==> src/rtl/router_pkg.sv <==
// Shared types and header field layout for the router ingress stage.
package router_pkg;
  localparam int DATA_W  = 8;
  localparam int N_PORTS = 3;

  localparam int LEN_MSB  = 7;
  localparam int LEN_LSB  = 2;
  localparam int ADDR_MSB = 1;
  localparam int LEN_W    = LEN_MSB - LEN_LSB + 1;
  localparam int ADDR_W   = ADDR_MSB + 1;

  typedef enum logic [2:0] {
    IDLE,
    WAIT_EMPTY,
    LOAD_FIRST,
    LOAD_DATA,
    CHECK,
    DROP
  } state_e;

  function automatic logic addr_ok(input logic [ADDR_W-1:0] addr);
    return {{(32-ADDR_W){1'b0}}, addr} < N_PORTS;
  endfunction
endpackage

==> src/rtl/router_pkt_ingress_if.sv <==
// Source-side byte stream plus FIFO-side write bus of the router ingress stage.
interface router_pkt_ingress_if;
  import router_pkg::*;

  logic [DATA_W-1:0]  data_in;
  logic               pkt_valid;
  logic [N_PORTS-1:0] fifo_full;
  logic [N_PORTS-1:0] fifo_empty;
  logic [DATA_W-1:0]  dout;
  logic [N_PORTS-1:0] write_enb;
  logic               lfd_state;
  logic               busy;
  logic               parity_done;
  logic               err;
  logic               len_err;

  modport master (
    output data_in, pkt_valid, fifo_full, fifo_empty,
    input  dout, write_enb, lfd_state, busy, parity_done, err, len_err
  );

  modport slave (
    input  data_in, pkt_valid, fifo_full, fifo_empty,
    output dout, write_enb, lfd_state, busy, parity_done, err, len_err
  );
endinterface

==> src/rtl/router_ingress_fsm.sv <==
// Packet-framing state machine: next-state logic plus busy/lfd_state decode.
module router_ingress_fsm
  import router_pkg::*;
(
  input  logic   clk,
  input  logic   rst,
  input  logic   hdr_edge,
  input  logic   hdr_addr_ok,
  input  logic   hdr_dst_empty,
  input  logic   dst_empty,
  input  logic   dst_full,
  input  logic   pkt_valid,
  output state_e state_q,
  output logic   busy,
  output logic   lfd_state
);
  state_e state_d;

  always_ff @(posedge clk) begin
    if (rst) state_q <= IDLE;
    else     state_q <= state_d;
  end

  always_comb begin
    state_d   = state_q;
    busy      = 1'b0;
    lfd_state = 1'b0;
    case (state_q)
      IDLE: begin
        if (hdr_edge) begin
          if (!hdr_addr_ok)       state_d = DROP;
          else if (hdr_dst_empty) state_d = LOAD_FIRST;
          else                    state_d = WAIT_EMPTY;
        end
      end
      WAIT_EMPTY: begin
        busy = 1'b1;
        if (dst_empty) state_d = LOAD_FIRST;
      end
      LOAD_FIRST: begin
        busy      = 1'b1;
        lfd_state = 1'b1;
        state_d   = LOAD_DATA;
      end
      LOAD_DATA: begin
        // pkt_valid low marks the parity byte; it still has to land in the FIFO
        busy = dst_full;
        if (!dst_full && !pkt_valid) state_d = CHECK;
      end
      CHECK: begin
        busy    = 1'b1;
        state_d = IDLE;
      end
      DROP: begin
        if (!pkt_valid) state_d = IDLE;
      end
      default: state_d = IDLE;
    endcase
    if (rst) begin
      busy      = 1'b0;
      lfd_state = 1'b0;
    end
  end
endmodule

==> src/rtl/router_pkt_ingress.sv <==
// Router ingress: parses header/payload/parity and steers each byte to the addressed FIFO.
module router_pkt_ingress
  import router_pkg::*;
(
  input logic                 clk,
  input logic                 rst,
  router_pkt_ingress_if.slave bus
);
  state_e              state_q;
  logic                busy;
  logic                lfd_state;
  logic [DATA_W-1:0]   hdr_q, hdr_d;
  logic [DATA_W-1:0]   parity_q, parity_d;
  logic [ADDR_W-1:0]   addr_q, addr_d;
  logic [LEN_W-1:0]    count_q, count_d;
  logic                pkt_valid_d_q, pkt_valid_d_d;
  logic                err_q, err_d;
  logic                len_err_q, len_err_d;
  logic                parity_done_q, parity_done_d;
  logic                parity_ok_q, parity_ok_d;
  logic [ADDR_W-1:0]   hdr_addr;
  logic                hdr_edge, hdr_addr_ok, hdr_dst_empty;
  logic                dst_full, dst_empty;
  logic [N_PORTS-1:0]  sel;

  assign hdr_addr      = bus.data_in[ADDR_MSB:0];
  assign hdr_edge      = bus.pkt_valid & ~pkt_valid_d_q;
  assign hdr_addr_ok   = addr_ok(hdr_addr);
  assign hdr_dst_empty = hdr_addr_ok & bus.fifo_empty[hdr_addr];
  assign dst_full      = bus.fifo_full[addr_q];
  assign dst_empty     = bus.fifo_empty[addr_q];
  assign sel           = N_PORTS'(1) << addr_q;

  router_ingress_fsm u_fsm (
    .clk           (clk),
    .rst           (rst),
    .hdr_edge      (hdr_edge),
    .hdr_addr_ok   (hdr_addr_ok),
    .hdr_dst_empty (hdr_dst_empty),
    .dst_empty     (dst_empty),
    .dst_full      (dst_full),
    .pkt_valid     (bus.pkt_valid),
    .state_q       (state_q),
    .busy          (busy),
    .lfd_state     (lfd_state)
  );

  always_comb begin
    hdr_d         = hdr_q;
    parity_d      = parity_q;
    addr_d        = addr_q;
    count_d       = count_q;
    pkt_valid_d_d = bus.pkt_valid;
    err_d         = err_q;
    len_err_d     = len_err_q;
    parity_ok_d   = parity_ok_q;
    parity_done_d = 1'b0;
    bus.dout      = bus.data_in;
    bus.write_enb = '0;
    case (state_q)
      IDLE: begin
        if (hdr_edge && hdr_addr_ok) begin
          hdr_d     = bus.data_in;
          addr_d    = hdr_addr;
          parity_d  = bus.data_in;
          count_d   = '0;
          err_d     = 1'b0;
          len_err_d = 1'b0;
        end
      end
      LOAD_FIRST: begin
        bus.dout      = hdr_q;
        bus.write_enb = sel;
      end
      LOAD_DATA: begin
        if (!dst_full) begin
          bus.write_enb = sel;
          if (bus.pkt_valid) begin
            parity_d = parity_q ^ bus.data_in;
            if (count_q != '1) count_d = count_q + LEN_W'(1);
          end else begin
            parity_ok_d   = (bus.data_in == parity_q);
            parity_done_d = 1'b1;
          end
        end
      end
      CHECK: begin
        err_d     = ~parity_ok_q;
        len_err_d = (count_q != hdr_q[LEN_MSB:LEN_LSB]);
      end
      default: ;
    endcase
    if (rst) begin
      bus.dout      = '0;
      bus.write_enb = '0;
    end
  end

  // A packet already in flight when reset lifts is ignored until pkt_valid drops
  always_ff @(posedge clk) begin
    if (rst) begin
      hdr_q         <= '0;
      parity_q      <= '0;
      addr_q        <= '0;
      count_q       <= '0;
      pkt_valid_d_q <= 1'b1;
      err_q         <= 1'b0;
      len_err_q     <= 1'b0;
      parity_done_q <= 1'b0;
      parity_ok_q   <= 1'b0;
    end else begin
      hdr_q         <= hdr_d;
      parity_q      <= parity_d;
      addr_q        <= addr_d;
      count_q       <= count_d;
      pkt_valid_d_q <= pkt_valid_d_d;
      err_q         <= err_d;
      len_err_q     <= len_err_d;
      parity_done_q <= parity_done_d;
      parity_ok_q   <= parity_ok_d;
    end
  end

  assign bus.busy        = busy;
  assign bus.lfd_state   = lfd_state;
  assign bus.parity_done = parity_done_q;
  assign bus.err         = err_q;
  assign bus.len_err     = len_err_q;
endmodule

==> src/flat_wrapper.sv <==
// flat-port wrapper written by rule: the top's interface ports become plain ports
module router_pkt_ingress_flat import router_pkg::*;
  (clk, rst, bus_data_in, bus_pkt_valid, bus_fifo_full, bus_fifo_empty, bus_dout, bus_write_enb, bus_lfd_state, bus_busy, bus_parity_done, bus_err, bus_len_err);
  router_pkt_ingress_if bus_i ();
  input logic clk;
  input logic rst;
  input wire logic [$bits(bus_i.data_in)-1:0] bus_data_in;
  input wire logic [$bits(bus_i.pkt_valid)-1:0] bus_pkt_valid;
  input wire logic [$bits(bus_i.fifo_full)-1:0] bus_fifo_full;
  input wire logic [$bits(bus_i.fifo_empty)-1:0] bus_fifo_empty;
  output wire logic [$bits(bus_i.dout)-1:0] bus_dout;
  output wire logic [$bits(bus_i.write_enb)-1:0] bus_write_enb;
  output wire logic [$bits(bus_i.lfd_state)-1:0] bus_lfd_state;
  output wire logic [$bits(bus_i.busy)-1:0] bus_busy;
  output wire logic [$bits(bus_i.parity_done)-1:0] bus_parity_done;
  output wire logic [$bits(bus_i.err)-1:0] bus_err;
  output wire logic [$bits(bus_i.len_err)-1:0] bus_len_err;
  assign bus_i.data_in = bus_data_in;
  assign bus_i.pkt_valid = bus_pkt_valid;
  assign bus_i.fifo_full = bus_fifo_full;
  assign bus_i.fifo_empty = bus_fifo_empty;
  assign bus_dout = bus_i.dout;
  assign bus_write_enb = bus_i.write_enb;
  assign bus_lfd_state = bus_i.lfd_state;
  assign bus_busy = bus_i.busy;
  assign bus_parity_done = bus_i.parity_done;
  assign bus_err = bus_i.err;
  assign bus_len_err = bus_i.len_err;
  router_pkt_ingress u_core (.clk(clk), .rst(rst), .bus(bus_i));
endmodule
==> config.mk <==
export PLATFORM = asap7
export DESIGN_NAME = router_pkt_ingress_flat
export DESIGN_NICKNAME = d
export VERILOG_FILES = /design/src/rtl/router_pkg.sv /design/src/rtl/router_pkt_ingress_if.sv /design/src/rtl/router_ingress_fsm.sv /design/src/rtl/router_pkt_ingress.sv /design/src/flat_wrapper.sv
export SDC_FILE = /design/constraint.sdc
export NUM_CORES = 1
export LEC_CHECK = 0
export ABC_AREA = 0
export BUFFER_PORTS_ARGS = -buffer_cell BUFx3_ASAP7_75t_R
export CAP_MARGIN = 25
export CORE_ASPECT_RATIO = 0.5
export CORE_MARGIN = 1
export CORE_UTILIZATION = 40
export CORNER = WC
export DETAILED_ROUTE_END_ITERATION = 8
export PLACE_DENSITY = 0.71
export SETUP_SLACK_MARGIN = 15.0
export SLEW_MARGIN = 20
export SYNTH_ARGS = -nofsm -noshare
export SYNTH_HDL_FRONTEND = slang
export SYNTH_HIERARCHICAL = 1
export SYNTH_MINIMUM_KEEP_SIZE = 0
export SYNTH_SLANG_ARGS = --single-unit
export TNS_END_PERCENT = 100
==> constraint.sdc <==
# times in ps, capacitances in fF
create_clock -name clk -period 1505 [get_ports clk]
set_input_delay 150.5 -clock clk [delete_from_list [all_inputs] [get_ports clk]]
set_output_delay 150.5 -clock clk [all_outputs]
set_load 2 [all_outputs]
After elaboration in Yosys (flattened, before gate mapping) --
Cells that the tools add are included.
Storage, ports and cells: word-level logic and storage cells 89, bits of input ports 17, output and inout bits 16, flip-flop bits (word level) 32
Cells by class: shift operators 1, reductions and logical operators 15, add/subtract/negate cells 1, bitwise gates (word level) 8, order comparisons 3, eq/ne operators 16, muxes and demuxes 35
Operator list (count):
- 2-to-1 mux 8 bit | 5
- 2-to-1 mux 6 bit | 4
- 2-to-1 mux 3 bit | 7
- case mux 8 bit (2 select lines) | 1
- case mux 3 bit (5 select lines) | 1
- case mux 6 bit (2 select lines) | 1
- equality test 8 bit | 1
- 2-to-1 mux 1 bit | 8
- inequality test 2 x 1 -> 1 bit, second input constant | 4
- inequality test 2 bit, second input constant | 4
- AND reduction 4 bit | 2
- bitwise XOR 8 bit | 1
- adder 6 x 1 -> 6 bit, second input constant | 1
- binary-select mux 1 bit (select 2 bit) | 3
- equality test 3 x 2 -> 1 bit, second input constant | 2
- equality test 3 bit, second input constant | 2
- < comparator 2 x 3 -> 1 bit, second input constant | 2
- inequality test 6 bit | 1
- inequality test 6 bit, second input constant | 1
- case mux 1 bit (2 select lines) | 3
- case mux 3 bit (2 select lines) | 1
- OR reduction 3 bit | 2
- NOT 1 bit | 5
- AND reduction 5 bit | 1
- 11 further kinds | 16

Depth between registers and ports, before layout --
depth in word-level cells 7, depth in mapped cells 10, mapped depth without buffers 7

Hierarchy --
The synthesis kept the hierarchy.
Modules (own cells, without submodules):
- router_pkt_ingress | area an instance 28.650 sq um, times used 1, cells each 246, seq. area each 7.873 sq um
- router_ingress_fsm | area an instance 4.024 sq um, times used 1, cells each 37, seq. area each 0.875 sq um

Least setup slack after synthesis --
OpenSTA, ideal clock, no wires.
path kind register to output, from register u_core.u_fsm.state_q[0], to output port bus_dout[6], arrival time 426.1 ps, path buffers 3, path slack 928.4 ps, data required time 1354.5 ps, stages on the path, launching flop included 9, path through DFFHQNx1 > INVx1 > INVx1 > AND3x1 > BUFx2 > BUFx2 > NAND2x1 > OA211x2 > BUFx2
On the way: cells in the longest elaborated chain, start to end 3
Ends and longest elaborated chain:
- from (decl) | RTL line router_ingress_fsm.sv:13 | output state_e state_q,
- from (signal assigned) | RTL line router_ingress_fsm.sv:21 | else state_q <= state_d;
- equality test 3 x 2 -> 1 bit | RTL line router_pkt_ingress.sv:60 | case (state_q)
- 2-to-1 mux 8 bit | RTL line router_pkt_ingress.sv:60
- 2-to-1 mux 8 bit | RTL line router_pkt_ingress.sv:93 | if (rst) begin
- to (decl) | RTL line flat_wrapper.sv:11 | output wire logic [$bits(bus_i.dout)-1:0] bus_dout;
No other way between the ends.

Worst setup path after layout --
from register u_core.u_fsm.state_q[1], to output port bus_write_enb[1]
On the way: cells in the longest elaborated chain, start to end 3, elaborated cells on any way between the ends 4, those cells by class eq/ne: 2; mux: 2
Ends and longest elaborated chain:
- equality test 3 x 2 -> 1 bit | RTL line router_pkt_ingress.sv:60
- case mux 3 bit (2 select lines) * | RTL line router_pkt_ingress.sv:60
- 2-to-1 mux 3 bit * | RTL line router_pkt_ingress.sv:93
- to (decl) | RTL line flat_wrapper.sv:12 | output wire logic [$bits(bus_i.write_enb)-1:0] bus_write_enb;
Every way passes the cells marked *; elsewhere a longest branch is shown, timed or not.

==> flow_summary_export.csv <==
group,metric,value,unit
power,power_total,47.0,uW
power,pwr_density_cell,1360,nW/um2
detailed_routing,drt_iter0_markers,64,
worst_setup_path,worstPathMaxFanout,17,
yosys,combinational_family_with_the_most_area_after_synthesis,"simple AND/OR/NAND/NOR gates",
worst_setup_path,worst-endpoint-required,1355,ps
timing,hold_violation_total_from_the_final_report,0,
die,floorplan.initialDensity,41.3,%
min_path,hold_path_class,"reg -> reg",
worst_setup_path,r2r_start,"u_core/u_fsm/state_q[1]",
place,portBuffers,32,
cts,cts.repair_timing.setup_buffer_count,0,
flow_run,cap_violations,0,
worst_setup_path,critical_path.endpoint_type,"output pin",
yosys,ys_warn_count,34,
min_path,min_delay_path_depth,3,
global_routing,grt_pass1_vias,2301,
layout,layout-area-overhead-vs-synth,6.02,%
timing,maxSlewViolCount,0,
cts,cts_tree,"built",
global_routing,grt_max_degree,34,
yosys,synth-seq-cells,30,
timing,max_clock_freq,1290,MHz
worst_setup_path,timing.reg2reg.setup_slack,832,ps
timing,finalClockSkew,4.20,ps
yosys,synth_sequential_area_ratio,26.8,%
yosys,synthesis.instances,283,
yosys,synth_compound_gate_area_share,24.4,%
detailed_routing,drt_drc,0,
layout,antennaDiodeCount,0,
yosys,yosys.area_share.adder,0,%
timing,final.setup.tns,0,ps
worst_setup_path,reg2reg_depth,6,
place,numPlacedInstances,325,
yosys,postSynthAreaPerCell,0.115,um2
yosys,synth-xor-area-share,5.89,%
worst_setup_path,critPathLaunchType,"flip-flop",
min_path,worstHoldStart,"u_core/parity_ok_q",
detailed_routing,via_count,2433,
worst_setup_path,cp.arrival,624,ps
layout,drive_above_1_share,35.5,%
timing,post-route-period-util,51.5,%
place,preCtsSetupSlack,819,ps
cts,clock_tree.htree_level_count,2,
place,globalplace.congestion,0.509,
yosys,synth_simple_gate_area_share,29.1,%
detailed_routing,drt_pre_antenna_iters,4,
place,place_hpwl,465,um
cts,cts-root-to-sink-buffers,2,
detailed_routing,via_per_instance_ratio,7.31,
status,status,"finished, final reports clean",
cts,cts.root.buffer_cell,"BUFx4_ASAP7_75t_R",
global_routing,overflow,0,
timing,timing.max_slew.rel_slack,23.6,%
power,p_leak,449,nW
cts,tritoncts_sinks,30,
layout,finish.cell_count_without_fillers,333,
die,chipHeight,8.39,um
cts,cts_hold_buf,0,
detailed_routing,wl_per_cell,1.89,um
power,ir_worst_vdd,481,uV
detailed_routing,antenna_violating_nets_post_route,0,
layout,final_net_count,303,
global_routing,wire_length_of_the_first_global_routing_pass,1.02,mm
timing,report.final.setup_viol,0,
yosys,synth_cell_types,29,
global_routing,global_route.usage.total,6.47,%
timing,setup_repair_after_global_routing_missed_its_margin,"no",
die,top_level_ports,33,
timing,finalWorstSetupSlack,731,ps
cts,postCtsResizedCells,0,
die,floorplan.core_area,79.1,um2
detailed_routing,route.final.wire_length,629,um
die,num_rows,23,
min_path,worst_hold_path.endpoint,"u_core/parity_ok_q",
die,die_width,14.8,um
cts,clk-insertion-delay-late,77,ps
timing,tightest_slew,245,ps
cts,clkTransAtPathRegs,29,ps
yosys,syn-num-nets,300,
worst_setup_path,regToRegEndpoint,"u_core/count_q[0]",
cts,cts-buffers-inserted,5,
layout,filler_cell_count,409,
timing,final.min_clock_period,774,ps
worst_setup_path,worstSetupPathType,"reg -> out",
yosys,synthesis.area,32.7,um2
die,fp.dieArea,124,um2
layout by cell type (no fill, tap or decap), drive strengths merged, types with 2 or more instances in the layout:
| master | instances |
|---|---|
| BUF | 41 |
| INV | 31 |
| DFFHQN | 30 |
| NAND2 | 23 |
| AND3 | 22 |
| OA211 | 18 |
| AO21 | 15 |
| OA21 | 11 |
| NOR2 | 11 |
| AND2 | 10 |
| OR3 | 9 |
| AND4 | 9 |
| AOI21 | 8 |
| OAI21 | 8 |
| OR4 | 7 |
| OR2 | 6 |
| XOR2 | 6 |
| XNOR2 | 6 |
| AO221 | 5 |
| OR5 | 4 |
| NOR3 | 2 |
| AO32 | 2 |
worst max-delay path, stage by stage, from the launching register on:
cell and delay [ps]:
DFFHQNx1_ASAP7_75t_R 132, INVx1_ASAP7_75t_R 75, INVx1_ASAP7_75t_R 38, OR3x1_ASAP7_75t_R 119, AO21x1_ASAP7_75t_R 71, AOI21x1_ASAP7_75t_R 32, AND3x1_ASAP7_75t_R 45, BUFx3_ASAP7_75t_R 31
layer usage:
metal  track usage, %  wire, um
M2               13.4       238
M3               13.2       310
M4               2.07        48
M5               2.93        31
M6                  0         0
M7                  0         0
layout make-up:
cell class / instances / area (um2) / area share, %
Inverter: 31 / 1.36 / 3.91
Multi-Input combinational cell: 185 / 19.4 / 56.1
Tap cell: 46 / 1.34 / 3.87
Timing Repair Buffer: 33 / 2.87 / 8.29
Sequential cell: 30 / 8.75 / 25.3
Clock buffer: 8 / 0.904 / 2.61
registers in the layout, indices dropped and copies added, names as in the netlist:
name,count
u_core/hdr_q,8
u_core/parity_q,8
u_core/count_q,6
u_core/u_fsm/state_q,3
u_core/bus.err,1
u_core/bus.len_err,1
u_core/bus.parity_done,1
u_core/parity_ok_q,1
u_core/pkt_valid_d_q,1
Yosys cell counts (all sizes together):
master | number | share of area [%]
BUF | 37 | 9.6
INV | 31 | 4.1
DFFHQN | 30 | 27
NAND2 | 23 | 6.2
AND3 | 22 | 5.9
OA211 | 18 | 6.4
AO21 | 15 | 4.1
NOR2 | 11 | 2.9
OA21 | 11 | 3.4
AND2 | 10 | 2.7
AND4 | 9 | 2.8
OR3 | 9 | 2.4
AOI21 | 8 | 2.9
OAI21 | 8 | 2.9
OR4 | 7 | 2.2
OR2 | 6 | 1.6
XNOR2 | 6 | 2.9
XOR2 | 6 | 2.9
AO221 | 5 | 2.2
OR5 | 4 | 1.4
AO32 | 2 | 0.71
NOR3 | 2 | 0.98
AO211 | 1 | 0.71
AOI221 | 1 | 0.62
AOI22 | 1 | 0.45
kinds of logic after synthesis:
kind of cell,Yosys count
simple gates,103
compound gates,70
buf+inv,68
flops,30
xor+xnor,12
per-stage QoR:
step | area (um2) | util [%] | hold WS (ps)
6_report | 34.6 | 43.8 | 93.8
5_1_grt | 34.6 | 43.8 | 100
4_1_cts | 34.6 | 43.8 | 95.2
3_5_place_dp | 33.7 | 42.6 | 95.0
3_3_place_gp | 33.7 | 42.6 | 94.4
2_1_floorplan | 32.7 | - | 90.1
worst max-delay path by stage:
stage | from | to | slack [ps] | cells after the start
2_1_floorplan | u_core/u_fsm/state_q[0] | bus_dout[6] | 928 | 8
3_3_place_gp | u_core/u_fsm/state_q[1] | bus_write_enb[1] | 830 | 7
3_5_place_dp | u_core/u_fsm/state_q[1] | bus_write_enb[1] | 819 | 7
4_1_cts | u_core/u_fsm/state_q[1] | bus_write_enb[1] | 733 | 7
5_1_grt | u_core/u_fsm/state_q[1] | bus_write_enb[1] | 708 | 7
6_report | u_core/u_fsm/state_q[1] | bus_write_enb[1] | 731 | 7
power by group:
group          internal [mW]  switching [mW]  leakage [nW]
Clock                0.00829         0.00638          15.3
Combinational        0.00583         0.00501           356
Sequential            0.0198         0.00118          77.9
(Power assumes the default switching activity.)
